### config.mk
export PLATFORM = ihp-sg13g2
export DESIGN_NAME = eco32f_decode
export DESIGN_NICKNAME = d
export VERILOG_FILES = /design/src/rtl/eco32f_decode_pkg.sv /design/src/rtl/eco32f_operand_hold.sv /design/src/rtl/eco32f_decode.sv
export SDC_FILE = /design/constraint.sdc
export NUM_CORES = 1
export LEC_CHECK = 0
export BUFFER_PORTS_ARGS = -buffer_cell sg13g2_buf_2
export CORE_UTILIZATION = 55
export DETAILED_ROUTE_END_ITERATION = 10
export GPL_ROUTABILITY_DRIVEN = 0
export GPL_TIMING_DRIVEN = 0
export HOLD_SLACK_MARGIN = 0.06
export PLACE_DENSITY = 0.83
export SKIP_CTS_REPAIR_TIMING = 1
export SLEW_MARGIN = 5
export SYNTH_ARGS = -nofsm -noshare
export SYNTH_HDL_FRONTEND = slang
export SYNTH_SLANG_ARGS = --single-unit
export TNS_END_PERCENT = 30
### constraint.sdc
create_clock -name clk -period 1.81 [get_ports clk]
set_input_delay 0.2715 -clock clk [delete_from_list [all_inputs] [get_ports clk]]
set_output_delay 0.2715 -clock clk [all_outputs]
set_load 0.02 [all_outputs]
### src/rtl/eco32f_decode_pkg.sv
// Shared eco32f decode definitions: opcodes, NOP encoding, immediate kinds,
// operand-hold FSM states and the registered ID->EX bundle layout.
// Pure declarations; no logic, no latency, no flow control.
package eco32f_decode_pkg;

  // ADD $0,$0,$0 -- architecturally a no-op, all-zero encoding
  localparam logic [31:0] ECO32F_INSN_NOP = 32'h0000_0000;

  // Opcode map (insn[31:26]); 0x00..0x1D are the ALU RRR/RRI pairs
  localparam logic [5:0] OP_ANDI  = 6'h11;
  localparam logic [5:0] OP_ORI   = 6'h13;
  localparam logic [5:0] OP_XORI  = 6'h15;
  localparam logic [5:0] OP_XNORI = 6'h17;
  localparam logic [5:0] OP_SARI  = 6'h1D;
  localparam logic [5:0] OP_LDHI  = 6'h1F;
  localparam logic [5:0] OP_BEQ   = 6'h20;
  localparam logic [5:0] OP_BGTU  = 6'h29;
  localparam logic [5:0] OP_J     = 6'h2A;
  localparam logic [5:0] OP_JR    = 6'h2B;
  localparam logic [5:0] OP_JAL   = 6'h2C;
  localparam logic [5:0] OP_JALR  = 6'h2D;
  localparam logic [5:0] OP_TRAP  = 6'h2E;
  localparam logic [5:0] OP_RFX   = 6'h2F;
  localparam logic [5:0] OP_LDW   = 6'h30;
  localparam logic [5:0] OP_LDBU  = 6'h34;
  localparam logic [5:0] OP_STW   = 6'h35;
  localparam logic [5:0] OP_STB   = 6'h37;
  localparam logic [5:0] OP_MVFS  = 6'h38;
  localparam logic [5:0] OP_MVTS  = 6'h39;
  localparam logic [5:0] OP_TBS   = 6'h3A;
  localparam logic [5:0] OP_TBWI  = 6'h3D;

  localparam logic [4:0] REG_LINK = 5'd31;  // JAL/JALR return address
  localparam logic [4:0] REG_XRET = 5'd30;  // RFX exception return address

  typedef enum logic [2:0] {
    IMM_SEXT,    // sign-extended imm16
    IMM_ZEXT,    // zero-extended imm16
    IMM_HIGH,    // imm16 in the upper half
    IMM_BRANCH,  // sign-extended imm16, word offset
    IMM_JUMP     // sign-extended off26, word offset
  } imm_kind_t;

  typedef enum logic {RF_LIVE, RF_HELD} rf_state_t;

  typedef struct packed {
    logic [31:0] pc;
    logic [31:0] insn;
    logic [5:0]  op;
    logic [31:0] rf_x;
    logic [31:0] rf_y;
    logic [31:0] imm;
    logic [4:0]  dest_addr;
    logic        dest_we;
    logic        load;
    logic        store;
    logic        branch;
    logic        jump;
    logic        exc_ibus_fault;
    logic        exc_itlb_kmiss;
    logic        exc_itlb_umiss;
    logic        exc_itlb_invalid;
    logic        exc_itlb_priv;
    logic        exc_illegal;
  } ex_bundle_t;

  function automatic ex_bundle_t ex_bubble();
    ex_bubble      = '0;
    ex_bubble.insn = ECO32F_INSN_NOP;
  endfunction

endpackage

### src/rtl/eco32f_operand_hold.sv
// One register operand for ID: writeback bypass plus a shadow that freezes the
// operand while ID is held. Ports: clk/rst, flush/hold control, reg_addr,
// rf_data, wb_we/wb_addr/wb_data, operand (combinational, valid every cycle).
module eco32f_operand_hold
  import eco32f_decode_pkg::*;
(
  input  logic        clk,
  input  logic        rst,
  input  logic        flush,
  input  logic        hold,
  input  logic [4:0]  reg_addr,
  input  logic [31:0] rf_data,
  input  logic        wb_we,
  input  logic [4:0]  wb_addr,
  input  logic [31:0] wb_data,
  output logic [31:0] operand
);

  rf_state_t   state, state_nxt;
  logic [31:0] shadow;
  logic [31:0] live_val;
  logic        wb_hit;

  assign wb_hit = wb_we && (wb_addr == reg_addr) && (reg_addr != 5'd0);

  always_ff @(posedge clk) begin
    if (rst) state <= RF_LIVE;
    else     state <= state_nxt;
  end

  always_comb begin
    state_nxt = state;
    if (flush) begin
      state_nxt = RF_LIVE;
    end else begin
      case (state)
        RF_LIVE: if (hold)  state_nxt = RF_HELD;
        RF_HELD: if (!hold) state_nxt = RF_LIVE;
        default: state_nxt = RF_LIVE;
      endcase
    end
  end

  always_comb begin
    if (reg_addr == 5'd0) live_val = 32'h0;
    else if (wb_hit)      live_val = wb_data;
    else                  live_val = rf_data;
    operand = (state == RF_HELD) ? shadow : live_val;
  end

  // Capture on entry to HELD; afterwards only writebacks to this register can
  // change it, since the RF read port has moved on to younger instructions.
  always_ff @(posedge clk) begin
    if (rst) begin
      shadow <= 32'h0;
    end else if (state == RF_LIVE && hold && !flush) begin
      shadow <= live_val;
    end else if (state == RF_HELD && wb_hit) begin
      shadow <= wb_data;
    end
  end

endmodule

### src/rtl/eco32f_decode.sv
// eco32f ID stage: decodes id_insn into a registered EX bundle, detects load-use.
// Latency 1 cycle ID->EX. id_stall holds EX; id_hazard inserts one bubble.
// Ports: clk/rst, id_stall/id_flush, id_* fetch bundle, rf_*_data, wb_*, id_hazard, ex_*.
module eco32f_decode
  import eco32f_decode_pkg::*;
(
  input  logic        clk,
  input  logic        rst,
  input  logic        id_stall,
  input  logic        id_flush,
  input  logic [31:0] id_pc,
  input  logic [31:0] id_insn,
  input  logic        id_exc_ibus_fault,
  input  logic        id_exc_itlb_kmiss,
  input  logic        id_exc_itlb_umiss,
  input  logic        id_exc_itlb_invalid,
  input  logic        id_exc_itlb_priv,
  input  logic [31:0] rf_x_data,
  input  logic [31:0] rf_y_data,
  input  logic        wb_we,
  input  logic [4:0]  wb_addr,
  input  logic [31:0] wb_data,
  output logic        id_hazard,
  output logic [31:0] ex_pc,
  output logic [31:0] ex_insn,
  output logic [5:0]  ex_op,
  output logic [31:0] ex_rf_x,
  output logic [31:0] ex_rf_y,
  output logic [31:0] ex_imm,
  output logic [4:0]  ex_dest_addr,
  output logic        ex_dest_we,
  output logic        ex_load,
  output logic        ex_store,
  output logic        ex_branch,
  output logic        ex_jump,
  output logic        ex_exc_ibus_fault,
  output logic        ex_exc_itlb_kmiss,
  output logic        ex_exc_itlb_umiss,
  output logic        ex_exc_itlb_invalid,
  output logic        ex_exc_itlb_priv,
  output logic        ex_exc_illegal
);

  ex_bundle_t  ex_q, dec;
  logic [5:0]  op;
  logic [4:0]  rx, ry, dest;
  logic        use_x, use_y, legal, fetch_exc;
  logic        is_load, is_store, is_branch, is_jump;
  imm_kind_t   kind;
  logic [31:0] imm, opnd_x, opnd_y;

  // ---------------------------------------------------------------- decode
  always_comb begin
    op        = id_insn[31:26];
    rx        = (op == OP_RFX) ? REG_XRET : id_insn[25:21];
    ry        = id_insn[20:16];
    use_x     = 1'b0;
    use_y     = 1'b0;
    dest      = 5'd0;
    kind      = IMM_SEXT;
    legal     = 1'b1;
    is_load   = 1'b0;
    is_store  = 1'b0;
    is_branch = 1'b0;
    is_jump   = 1'b0;
    if (op <= OP_SARI) begin
      // ALU: even opcodes are RRR, odd ones the RRI twin
      use_x = 1'b1;
      if (!op[0]) begin
        use_y = 1'b1;
        dest  = id_insn[15:11];
      end else begin
        dest = ry;
        if (op == OP_ANDI || op == OP_ORI || op == OP_XORI || op == OP_XNORI)
          kind = IMM_ZEXT;
      end
    end else begin
      case (op) inside
        OP_LDHI:         begin dest = ry; kind = IMM_HIGH; end
        [OP_BEQ:OP_BGTU]: begin use_x = 1'b1; use_y = 1'b1; is_branch = 1'b1; kind = IMM_BRANCH; end
        OP_J:            begin is_jump = 1'b1; kind = IMM_JUMP; end
        OP_JR:           begin is_jump = 1'b1; use_x = 1'b1; end
        OP_JAL:          begin is_jump = 1'b1; dest = REG_LINK; kind = IMM_JUMP; end
        OP_JALR:         begin is_jump = 1'b1; dest = REG_LINK; use_x = 1'b1; end
        OP_RFX:          use_x = 1'b1;
        [OP_LDW:OP_LDBU]: begin use_x = 1'b1; is_load = 1'b1; dest = ry; end
        [OP_STW:OP_STB]:  begin use_x = 1'b1; use_y = 1'b1; is_store = 1'b1; end
        OP_MVFS:         dest = ry;
        OP_MVTS:         use_y = 1'b1;
        OP_TRAP, [OP_TBS:OP_TBWI]: begin end
        default:         legal = 1'b0;
      endcase
    end
  end

  always_comb begin
    case (kind)
      IMM_ZEXT:   imm = {16'h0, id_insn[15:0]};
      IMM_HIGH:   imm = {id_insn[15:0], 16'h0};
      IMM_BRANCH: imm = {{14{id_insn[15]}}, id_insn[15:0], 2'b00};
      IMM_JUMP:   imm = {{4{id_insn[25]}}, id_insn[25:0], 2'b00};
      default:    imm = {{16{id_insn[15]}}, id_insn[15:0]};
    endcase
  end

  assign fetch_exc = id_exc_ibus_fault | id_exc_itlb_kmiss | id_exc_itlb_umiss |
                     id_exc_itlb_invalid | id_exc_itlb_priv;

  // ex_dest_we already implies a non-zero destination, so $0 never stalls
  assign id_hazard = ex_q.load && ex_q.dest_we && !id_flush &&
                     ((use_x && ex_q.dest_addr == rx) || (use_y && ex_q.dest_addr == ry));

  // ------------------------------------------------------------- operands
  eco32f_operand_hold u_hold_x (
    .clk(clk), .rst(rst), .flush(id_flush), .hold(id_stall | id_hazard),
    .reg_addr(rx), .rf_data(rf_x_data),
    .wb_we(wb_we), .wb_addr(wb_addr), .wb_data(wb_data), .operand(opnd_x)
  );

  eco32f_operand_hold u_hold_y (
    .clk(clk), .rst(rst), .flush(id_flush), .hold(id_stall | id_hazard),
    .reg_addr(ry), .rf_data(rf_y_data),
    .wb_we(wb_we), .wb_addr(wb_addr), .wb_data(wb_data), .operand(opnd_y)
  );

  always_comb begin
    dec                  = '0;
    dec.pc               = id_pc;
    dec.insn             = id_insn;
    dec.op               = op;
    dec.rf_x             = opnd_x;
    dec.rf_y             = opnd_y;
    dec.imm              = imm;
    dec.dest_addr        = dest;
    dec.dest_we          = (dest != 5'd0);
    dec.load             = is_load;
    dec.store            = is_store;
    dec.branch           = is_branch;
    dec.jump             = is_jump;
    dec.exc_ibus_fault   = id_exc_ibus_fault;
    dec.exc_itlb_kmiss   = id_exc_itlb_kmiss;
    dec.exc_itlb_umiss   = id_exc_itlb_umiss;
    dec.exc_itlb_invalid = id_exc_itlb_invalid;
    dec.exc_itlb_priv    = id_exc_itlb_priv;
    dec.exc_illegal      = !legal && !fetch_exc;
  end

  // ---------------------------------------------------------- EX register
  always_ff @(posedge clk) begin
    if (rst || id_flush) ex_q <= ex_bubble();
    else if (id_stall)   ex_q <= ex_q;
    else if (id_hazard)  ex_q <= ex_bubble();
    else                 ex_q <= dec;
  end

  assign ex_pc               = ex_q.pc;
  assign ex_insn             = ex_q.insn;
  assign ex_op               = ex_q.op;
  assign ex_rf_x             = ex_q.rf_x;
  assign ex_rf_y             = ex_q.rf_y;
  assign ex_imm              = ex_q.imm;
  assign ex_dest_addr        = ex_q.dest_addr;
  assign ex_dest_we          = ex_q.dest_we;
  assign ex_load             = ex_q.load;
  assign ex_store            = ex_q.store;
  assign ex_branch           = ex_q.branch;
  assign ex_jump             = ex_q.jump;
  assign ex_exc_ibus_fault   = ex_q.exc_ibus_fault;
  assign ex_exc_itlb_kmiss   = ex_q.exc_itlb_kmiss;
  assign ex_exc_itlb_umiss   = ex_q.exc_itlb_umiss;
  assign ex_exc_itlb_invalid = ex_q.exc_itlb_invalid;
  assign ex_exc_itlb_priv    = ex_q.exc_itlb_priv;
  assign ex_exc_illegal      = ex_q.exc_illegal;

endmodule
==> out/metrics.yaml, run 1 <==
synth_compound_area_frac: 0.212
area_delta_synth_final_pct: 33.8
dr_wl_metal3_um: 31400
metal2Wirelength_um: 35200
synthFlopType: "dfrbpq_1"
hold_violations: 0
dp_slack_ns: -0.702
drc: 0
tightest_slew_ns: 0.531
fin_crit_sh: 1.04
fillers: 1929
htree_levels: 3
initialDrtViolationCount: 1379
cap_viol_max_count: 0
worstReg2RegEnd: "ex_rf_x[21]$_SDFFE_PP0N_"
dieWidth_um: 246
drt-total-wl_um: 73700
crit_required_ns: 1.98
clockBufferDepth: 3
fin_skew_ns: 0.00656
vdd_drop_max_v: 0.00895
grt_max_degree: 9
fin_ws_ns: -0.0710
syn_inst: 1572
synth_comb_area_leader: "compound AO/OA/AOI/OAI gates"
start_util: 0.558
grt_usage: 0.154
grt_overflow_total: 0
critical_path_class: "input pin to register"
synth_xor_area_frac: 0.00952
path_clk_slew_ns: 0.03
cts_sinks: 241
crit_path_end_kind: "register"
grt_pass1_wl_um: 107000
n_antenna_cell: 0
numCtsBuffers: 40
wire_per_inst_um: 31.2
finalMaxSlewViolations: 0
hold_path_depth: 3
synth_seq_area_share: 0.484
reg2reg_from: "ex_dest_addr[1]$_SDFFE_PP0N_"
fmax_mhz: 532
crit_path_start_kind: "input pin"
arrival_ns: 2.05
portBuffers: 343
fin_cells: 2360
fin_tns_setup_ns: -1.03
min_from: "id_insn[1]"
fp.coreArea_um2: 43700
routed-wl-metal4_um: 7040
taps: 0
grt_pass1_vias: 14400
dr.pass1.iters: 5
placed_cells: 2297
p_per_area_nw_per_um2: 412
fanout_violations: 0
cellLeakagePower_uw: 0.919
drive_gt1_frac: 0.222
netlist_area_um2: 24400
finalCriticalPeriod_ns: 1.88
pin_count: 358
antenna_found_initial: 0
synth.area.mux_share: 0.0246
cts-root-buf: "buf_8"
rr_worst_depth: 13
dieHeight_um: 246
synth_cell_types: 33
min_path_type: "input pin to register"
relSlewSlack: 0.788
hpwl_um: 59600
status: "finished with violations"
reg2reg_setup_slack_ns: 0.02
row_count: 55
seq_area_um2: 11800
num_vias: 14600
crit_fanout: 8
vias_per_cell: 6.17
multi_input_area_um2: 10800
yosys_warnings: 1
violations: "negative setup slack"
synthSimpleGateAreaFrac: 0.194
die_area_um2: 60300
finalNetCount: 2534
synth_seq_cells: 241
setup_violations: 17
detail-route-antenna-nets: 0
clock_latency_ns: 0.29
holdPathEnd: "ex_imm[3]$_SDFFE_PP0N_"
syn_avg_cell_area_um2: 15.5
rsz0062_at_grt: "true"
cts_tree: "done"
-- registers in the layout, summed over array words and instances (netlist names), 5 cells and up --
| register | count |
|---|---|
| ex_rf_x | 32 |
| ex_rf_y | 32 |
| ex_pc | 32 |
| u_hold_y.shadow | 32 |
| ex_imm | 32 |
| u_hold_x.shadow | 32 |
| ex_insn | 32 |
| ex_dest_addr | 5 |
-- synthesized netlist by cell type (2+ instances only) --
cell,count,area share
a21o_1,103,0.054
a21oi_1,61,0.023
a221oi_1,79,0.047
a22oi_1,81,0.036
and2_1,38,0.014
and3_1,16,0.0083
and4_1,2,0.0012
buf_1,128,0.038
buf_2,36,0.013
buf_4,2,0.0012
buf_8,5,0.0048
dfrbpq_1,241,0.48
inv_1,79,0.018
mux2_1,33,0.025
nand2_1,142,0.042
nand2_2,2,0.00089
nand2b_1,7,0.0026
nand3_1,65,0.024
nand4_1,6,0.0027
nor2_1,160,0.048
nor2b_1,66,0.025
nor3_1,37,0.014
nor3_2,3,0.0020
nor4_1,12,0.0054
o21ai_1,141,0.052
or2_1,4,0.0015
or4_1,3,0.0018
xnor2_1,6,0.0036
xor2_1,10,0.0060
-- critical path, stage by stage --
cell and delay, ns:
buf_2 0.06, nand2b_2 0.12, buf_8 0.09, or3_1 0.20, buf_1 0.10, o21ai_1 0.05, a221oi_1 0.09, buf_2 0.12
nand3b_1 0.11, buf_2 0.11, buf_8 0.10, nor3_2 0.17, buf_2 0.14, buf_4 0.12, buf_8 0.09, a21o_1 0.10
-- per-layer routing --
| metal | vias up | track usage | part of all wire |
|---|---|---|---|
| Metal1 | 6992 | - | - |
| Metal2 | 6696 | 0.379 | 0.48 |
| Metal3 | 858 | 0.233 | 0.43 |
| Metal4 | 12 | 0.0218 | 0.096 |
| Metal5 | - | 0 | 0.00056 |
-- where the power goes --
part | switching, uW | internal, uW | total, uW
combinational | 778 | 511 | 1290
clock | 1600 | 3010 | 4610
sequential | 71.7 | 7470 | 7540
total | 2450 | 11000 | 13400
-- cell families after synthesis --
group,count (synthesis)
AOI/OAI and AO/OA,465
xor gates and xnor gates,16
buffers and inverters,250
DFF,241
muxes,33
other,1
and+or+nand+nor,566
-- stage by stage --
| step | hold slack (ns) | utilization | total power, uW | cell area (um^2) |
|---|---|---|---|---|
| 2_1_floorplan | 0.322 | - | 8260 | 26100 |
| 3_3_place_gp | 0.271 | 0.669 | 8710 | 29200 |
| 3_5_place_dp | 0.276 | 0.693 | 8810 | 30300 |
| 4_1_cts | 0.189 | 0.732 | 13400 | 32000 |
| 5_1_grt | 0.200 | 0.747 | 13800 | 32600 |
| 6_report | 0.213 | 0.747 | 13400 | 32600 |
-- layout by cell type, fill, tap and decap left out, types with 3 or more instances in the layout --
master    instances
dfrbpq_2          4
inv_1            79
a22oi_1          81
buf_4            20
and3_1           16
nor3_2            6
nand2_1         140
mux2_1           33
tiehi           241
and2_1           38
nand2b_2          3
o21ai_1         141
nor2b_1          66
dfrbpq_1        237
nor3_1           34
nand3_1          65
or4_1             3
buf_1           215
buf_16           33
nand2_2           4
xor2_1           10
nor4_1           12
nand2b_1          5
buf_2           422
xnor2_1           6
nand4_1           6
nor2_1          159
a221oi_1         79
or2_1             4
a21oi_1          59
a21o_1          103
buf_8            28
-- layout make-up --
cell class              count  area share
flip-flops and latches    241       0.362
multi-input cells        1080       0.331
repair buffers            510       0.144
tie cells                 241      0.0536
clock buffers              42      0.0524
plain buffers             166      0.0434
inverters                  79      0.0133
clock inverters             1    0.000167
-- how the worst max path moves through the flow --
stage / cells after the start / endpoint / start / slack (ns)
floorplan: 11 / u_hold_x.shadow[27]$_SDFFE_PP0P_ / id_insn[31] / 0.15
global placement: 11 / ex_rf_y[31]$_SDFFE_PP0N_ / id_insn[20] / -0.28
detailed placement: 14 / ex_rf_x[20]$_SDFFE_PP0N_ / id_insn[28] / -0.70
CTS: 16 / id_hazard / id_insn[30] / -0.63
global route: 16 / ex_rf_x[14]$_SDFFE_PP0N_ / id_insn[30] / -0.09
finish: 16 / ex_rf_x[21]$_SDFFE_PP0N_ / id_insn[30] / -0.07
(Power assumes the default switching activity.)
==> inputs of run 2 (changes only) <==
CELL_PAD_IN_SITES_DETAIL_PLACEMENT = 0   (was unset)
CELL_PAD_IN_SITES_GLOBAL_PLACEMENT = 2   (was unset)
CORE_UTILIZATION = 35   (was 55)
PLACE_DENSITY = unset   (was 0.83)
PLACE_DENSITY_LB_ADDON = 0.1   (was unset)
TNS_END_PERCENT = unset   (was 30)
==> run 2 against run 1 <==
Effect of this change:
- the flow now finishes without violations
- global-route usage decreased by 4.0 points
- utilization decreased by 27 points
- sequential cell count unchanged
- hold slack got worse by 0.012 ns
- sequential share of layout area decreased by 0.27 points
- first-iteration DRC count decreased by 40%
- cell count increased by 0.13%
- critical path depth decreased by 3
- critical path type is now input pin to primary output
- largest power group unchanged
==> out/metrics.yaml, run 2 (synthesis gave the netlist of run 1 again) <==
start_util: 0.355  # -0.203
final_cell_mix: "buf_2 (400), tiehi (241), dfrbpq_1 (236), buf_1 (224), nor2_1 (159)"
grt_usage: 0.114  # -0.0398
fin_crit_sh: 0.995  # -0.0438
antenna_found_initial: 0  # unchanged
taps: 0  # unchanged
min_path_type: "input pin to register"
cts_sinks: 241  # unchanged
grt_max_degree: 9  # unchanged
cellLeakagePower_uw: 2.40  # +160%
crit_required_ns: 1.54  # -0.44 ns
die_area_um2: 89400  # +48%
pin_count: 358  # unchanged
tightest_slew_ns: 0.570  # +0.0393 ns
dp_slack_ns: -0.847  # -0.145 ns
numCtsBuffers: 40  # unchanged
setup_violations: 0  # -17
crit_fanout: 8  # unchanged
n_antenna_cell: 0  # unchanged
fmax_mhz: 555  # +4.4%
arrival_ns: 1.53  # -0.52 ns
fp.coreArea_um2: 68700  # +57%
dr.pass1.iters: 5  # unchanged
finalCriticalPeriod_ns: 1.80  # -0.0792 ns
metal2Wirelength_um: 41500  # +18%
fin_ws_ns: 0.00828  # +0.0792 ns
num_vias: 13900  # -4.8%
finalMaxSlewViolations: 0  # unchanged
htree_levels: 3  # unchanged
clockBufferDepth: 3  # unchanged
crit_path_end_kind: "primary output"
hpwl_um: 65600  # +10%
row_count: 69  # +25%
vias_per_cell: 5.86  # -4.9%
vdd_drop_max_v: 0.00820  # -8.3%
fin_skew_ns: 0.0126  # +0.00609 ns
grt_pass1_vias: 14400  # +0.24%
drive_gt1_frac: 0.219  # -0.00367
cap_viol_max_count: 0  # unchanged
cts_tree: "done"
drc: 0  # unchanged
dieHeight_um: 299  # +22%
wire_per_inst_um: 34.1  # +9.1%
final_common_cell: "buf_2"
cts-root-buf: "buf_8"
clock_latency_ns: 0.31  # +0.02 ns
relSlewSlack: 0.772  # -0.0157
rsz0062_at_grt: "true"
portBuffers: 343  # unchanged
dieWidth_um: 299  # +22%
critical_path_class: "input pin to primary output"
hold_violations: 0  # unchanged
status: "finished, final reports clean"
path_clk_slew_ns: 0.03  # about the same
fanout_violations: 0  # unchanged
worst_hold_slack_ns: 0.201  # -0.0123 ns
finalNetCount: 2537  # +0.12%
dr_wl_metal3_um: 36400  # +16%
crit_path_start_kind: "input pin"
total_power_uw: 13600  # +1.3%
area_delta_synth_final_pct: 34.9
initialDrtViolationCount: 832  # -40%
grt_overflow_total: 0  # unchanged
routed-wl-metal4_um: 2530  # -64%
grt_pass1_wl_um: 114000  # +6.7%
p_per_area_nw_per_um2: 414  # +0.53%
detail-route-antenna-nets: 0  # unchanged
drt-total-wl_um: 80500  # +9.2%
fin_util: 0.479  # -0.268
==> run 2: changes by cell type in the layout (fill, tap and decap cells not counted), sizes merged <==
| cell | change |
|---|---|
| buf | +3 |
==> run 2: worst max-delay path, cell delays in order <==
cell and delay [ns]:
buf_2 0.06, buf_2 0.08, buf_2 0.11, and4_1 0.12, nor3_1 0.16, and4_1 0.23
and2_1 0.11, nor2_2 0.06, buf_8 0.09, buf_16 0.07, buf_16 0.07, inv_8 0.02
buf_8 0.06
==> run 2: layout make-up <==
| class | instances | area [um^2] |
|---|---|---|
| plain buffers | 166 | 1500 |
| inverters | 79 | 443 |
| fillers | 4215 | 35800 |
| clock buffers | 42 | 1710 |
| repair buffers | 513 | 4880 |
| tie cells | 241 | 1750 |
| clock inverters | 1 | 5.44 |
| flip-flops and latches | 241 | 11800 |
| multi-input cells | 1080 | 10800 |
==> run 2: routing by layer <==
| metal | global-route usage | part of all wire | up-vias |
|---|---|---|---|
| Metal1 | - | - | 7024 |
| Metal2 | 0.277 | 0.52 | 6480 |
| Metal3 | 0.185 | 0.45 | 348 |
| Metal4 | 0.00367 | 0.031 | 4 |
| Metal5 | 0 | 0.00037 | - |
==> run 2: final timing paths <==
path                                 from                                to  slack, ns  depth (start not counted)
max reg2reg  ex_dest_addr[2]$_SDFFE_PP0N_  u_hold_x.shadow[11]$_SDFFE_PP0P_       0.06                         13
max                           id_insn[29]                         id_hazard      0.008                         13
min reg2reg      ex_rf_y[20]$_SDFFE_PP0N_          ex_rf_y[20]$_SDFFE_PP0N_       0.28                          2
min                              id_flush         u_hold_x.state$_SDFF_PP0_       0.20                          3
==> run 2: power breakdown <==
part	switching, uW	internal (uW)	total, uW
logic	796	524	1320
registers	70.0	7470	7540
clock network	1740	3010	4760
total	2610	11000	13600
==> run 2: metrics by stage <==
| stage | std cells | setup TNS (ns) | area [um^2] |
|---|---|---|---|
| global placement | 2155 | -46.29 | 29200 |
| global route | 2363 | -0.146 | 32900 |
| detailed placement | 2297 | -134.79 | 30300 |
| CTS | 2340 | -59.32 | 32000 |
| finish | 2363 | 0 | 32900 |
| floorplan | 1812 | 0 | 26100 |
==> inputs of run 3 (changes only) <==
ABC_AREA = 1   (was unset)
GPL_TIMING_DRIVEN = unset   (was 0)
==> run 3 against run 2 <==
Effect of this change:
- critical path depth increased by 3
- first-iteration DRC count is 18% lower
- clock skew rose by 0.0065 ns
- count of clock-buffer cells in the layout did not move
- synthesized cell count is 14% higher
- cell area up 4.5%
- maximum frequency up 7.0%
- critical endpoint is now u_hold_x.shadow[10]$_SDFFE_PP0P_
==> out/metrics.yaml, run 3 <==
hold_violations: 0  # unchanged
cellLeakagePower_uw: 2.57  # +6.8%
initialDrtViolationCount: 679  # -18%
reg2reg_from: "ex_dest_addr[1]$_SDFFE_PP0N_"
netlist_area_um2: 25900  # +6.2%
p_per_area_nw_per_um2: 399  # -3.5%
fin_cells: 2643  # +12%
yosys.area.top_type_share: 0.456  # -0.0282
grt_pass1_wl_um: 110000  # -4.0%
synthFlopType: "dfrbpq_1"
synth_cell_types: 33  # unchanged
crit_required_ns: 2.00  # +0.46 ns
n_antenna_cell: 0  # unchanged
grt_max_degree: 9  # unchanged
min_from: "id_pc[8]"
worst_path_most_repeated_cell: "nand2_2"
fin_ws_ns: 0.127  # +0.118 ns
dr.pass1.iters: 4  # -1
dieWidth_um: 307  # +2.7%
start_util: 0.355  # about the same
final_cell_mix: "buf_2 (395), buf_1 (267), nand3_1 (241), dfrbpq_1 (241), tiehi (241)"
synth_top_area_cell: "dfrbpq_1"
portBuffers: 357  # +4.1%
grt_overflow_total: 0  # unchanged
dpl_cell_area_um2: 32700  # +7.9%
path_buf_inv: 4  # -4
area_delta_synth_final_pct: 32.7
numCtsBuffers: 40  # unchanged
row_count: 71  # +2.9%
fin_tns_setup_ns: 0  # unchanged
vias_per_cell: 5.38  # -8.3%
grt_usage: 0.103  # -0.0116
syn_inst: 1798  # +14%
arrival_ns: 1.87  # +0.34 ns
wire_per_inst_um: 28.6  # -16%
finalCriticalPeriod_ns: 1.68  # -0.118 ns
critPathTopFamily: "simple AND/OR/NAND/NOR gates"
syn_avg_cell_area_um2: 14.4  # -7.2%
min_path_type: "input pin to register"
synth_seq_cells: 241  # unchanged
path_clk_slew_ns: 0.03  # about the same
grt_pass1_vias: 14700  # +2.1%
fanout_violations: 0  # unchanged
hpwl_um: 63100  # -3.9%
crit_path_start_kind: "input pin"
critical_path_class: "input pin to register"
crit_fanout: 8  # unchanged
fin_crit_sh: 0.930  # -0.0654
drive_gt1_frac: 0.235  # +0.0165
taps: 0  # unchanged
final_common_cell: "buf_2"
clock_latency_ns: 0.32  # about the same
antenna_found_initial: 0  # unchanged
tightest_slew_ns: 0.340  # -0.230 ns
dp_slack_ns: -0.149  # +0.699 ns
finalMaxSlewViolations: 0  # unchanged
rsz0062_at_grt: "false"
crit_start: "id_insn[29]"
cts_sinks: 241  # unchanged
fmax_mhz: 594  # +7.0%
synth_seq_area_share: 0.456  # -0.0282
setup_violations: 0  # unchanged
cp_slowest_cell: "buf_1"
vdd_drop_max_v: 0.00905  # +10%
cts_tree: "done"
clockBufferDepth: 3  # unchanged
num_vias: 14200  # +2.6%
status: "finished, final reports clean"
crit_path_end_kind: "register"
finalNetCount: 2817  # +11%
crit_path_max_incr_delay_ns: 0.16  # -0.07 ns
htree_levels: 3  # unchanged
detail-route-antenna-nets: 0  # unchanged
cts-root-buf: "buf_8"
yosys_warnings: 1  # unchanged
placed_cells: 2600  # +13%
cp_cell_sequence: "buf_2 > inv_1 > nor2_1 > nand3_1 > a21oi_1 > nand2_1 > o21ai_1 > nand2_2 > nand2_2 > nand2_2 > nand2_2 > buf_8 > buf_1 > nand3_1 > nor2b_2 > nor2b_1"
design_area_um2: 34400  # +4.5%
fin_skew_ns: 0.0192  # +0.00652 ns
pin_count: 358  # unchanged
drc: 0  # unchanged
synthTopCellsByCount: "dfrbpq_1 (241), nand3_1 (241), nand2_1 (215)"
dieHeight_um: 307  # +2.7%
relSlewSlack: 0.864  # +0.0918
cap_viol_max_count: 0  # unchanged
fp.coreArea_um2: 72900  # +6.1%
die_area_um2: 94300  # +5.5%
synth.area.top_cells: "dfrbpq_1 (46%), nand3_1 (8.4%), a21oi_1 (6.3%)"
drt-total-wl_um: 75700  # -6.0%
-- run 3: final timing paths --
check	to	slack, ns	cells past startpoint
max reg2reg	ex_imm[20]$_SDFFE_PP0N_	0.19	10
min	ex_pc[8]$_SDFFE_PP0N_	0.14	3
min reg2reg	ex_rf_x[14]$_SDFFE_PP0N_	0.30	2
max	u_hold_x.shadow[10]$_SDFFE_PP0P_	0.13	16
-- run 3: where the power goes --
group	internal [uW]	switching (uW)	total, uW
logic	619	883	1500
clock network	3010	1690	4710
registers	7450	69.2	7520
-- run 3: cells by family after synthesis --
family | share of synthesized area
DFF | 0.456
and+or+nand+nor | 0.312
xor gates and xnor gates | 0.00841
other | 0.000280
AOI/OAI and AO/OA | 0.130
buffers and inverters | 0.0932
-- run 3: routing by layer --
layer   vias to the layer above  wire length, um  global-route usage
Metal4                        6             2460             0.00306
Metal2                     6353            40400               0.256
Metal3                      269            32800               0.161
Metal1                     7586                -                   -
Metal5                        -               26                   0
-- run 3: per-stage QoR --
stage	total power, uW	hold slack [ns]	util
after floorplan	8420	0.338	-
after global placement	9080	0.291	0.448
after detailed placement	9080	0.295	0.448
after CTS	13800	0.106	0.471
after global routing	14200	0.0980	0.471
final	13700	0.142	0.471
-- run 3: final cells by class --
| cell class | count | area [um^2] |
|---|---|---|
| fill | 4576 | 38500 |
| sequential | 241 | 11800 |
| multi-input combinational | 1285 | 11700 |
| timing repair buffer | 721 | 6780 |
| tie | 241 | 1750 |
| clock buffer | 42 | 1710 |
| inverter | 112 | 640 |
| clock inverter | 1 | 5.44 |
-- run 3: tightest hold or removal path, stage by stage --
cell and delay, ns:
buf_2 0.06, a22oi_1 0.06, nor2_1 0.04
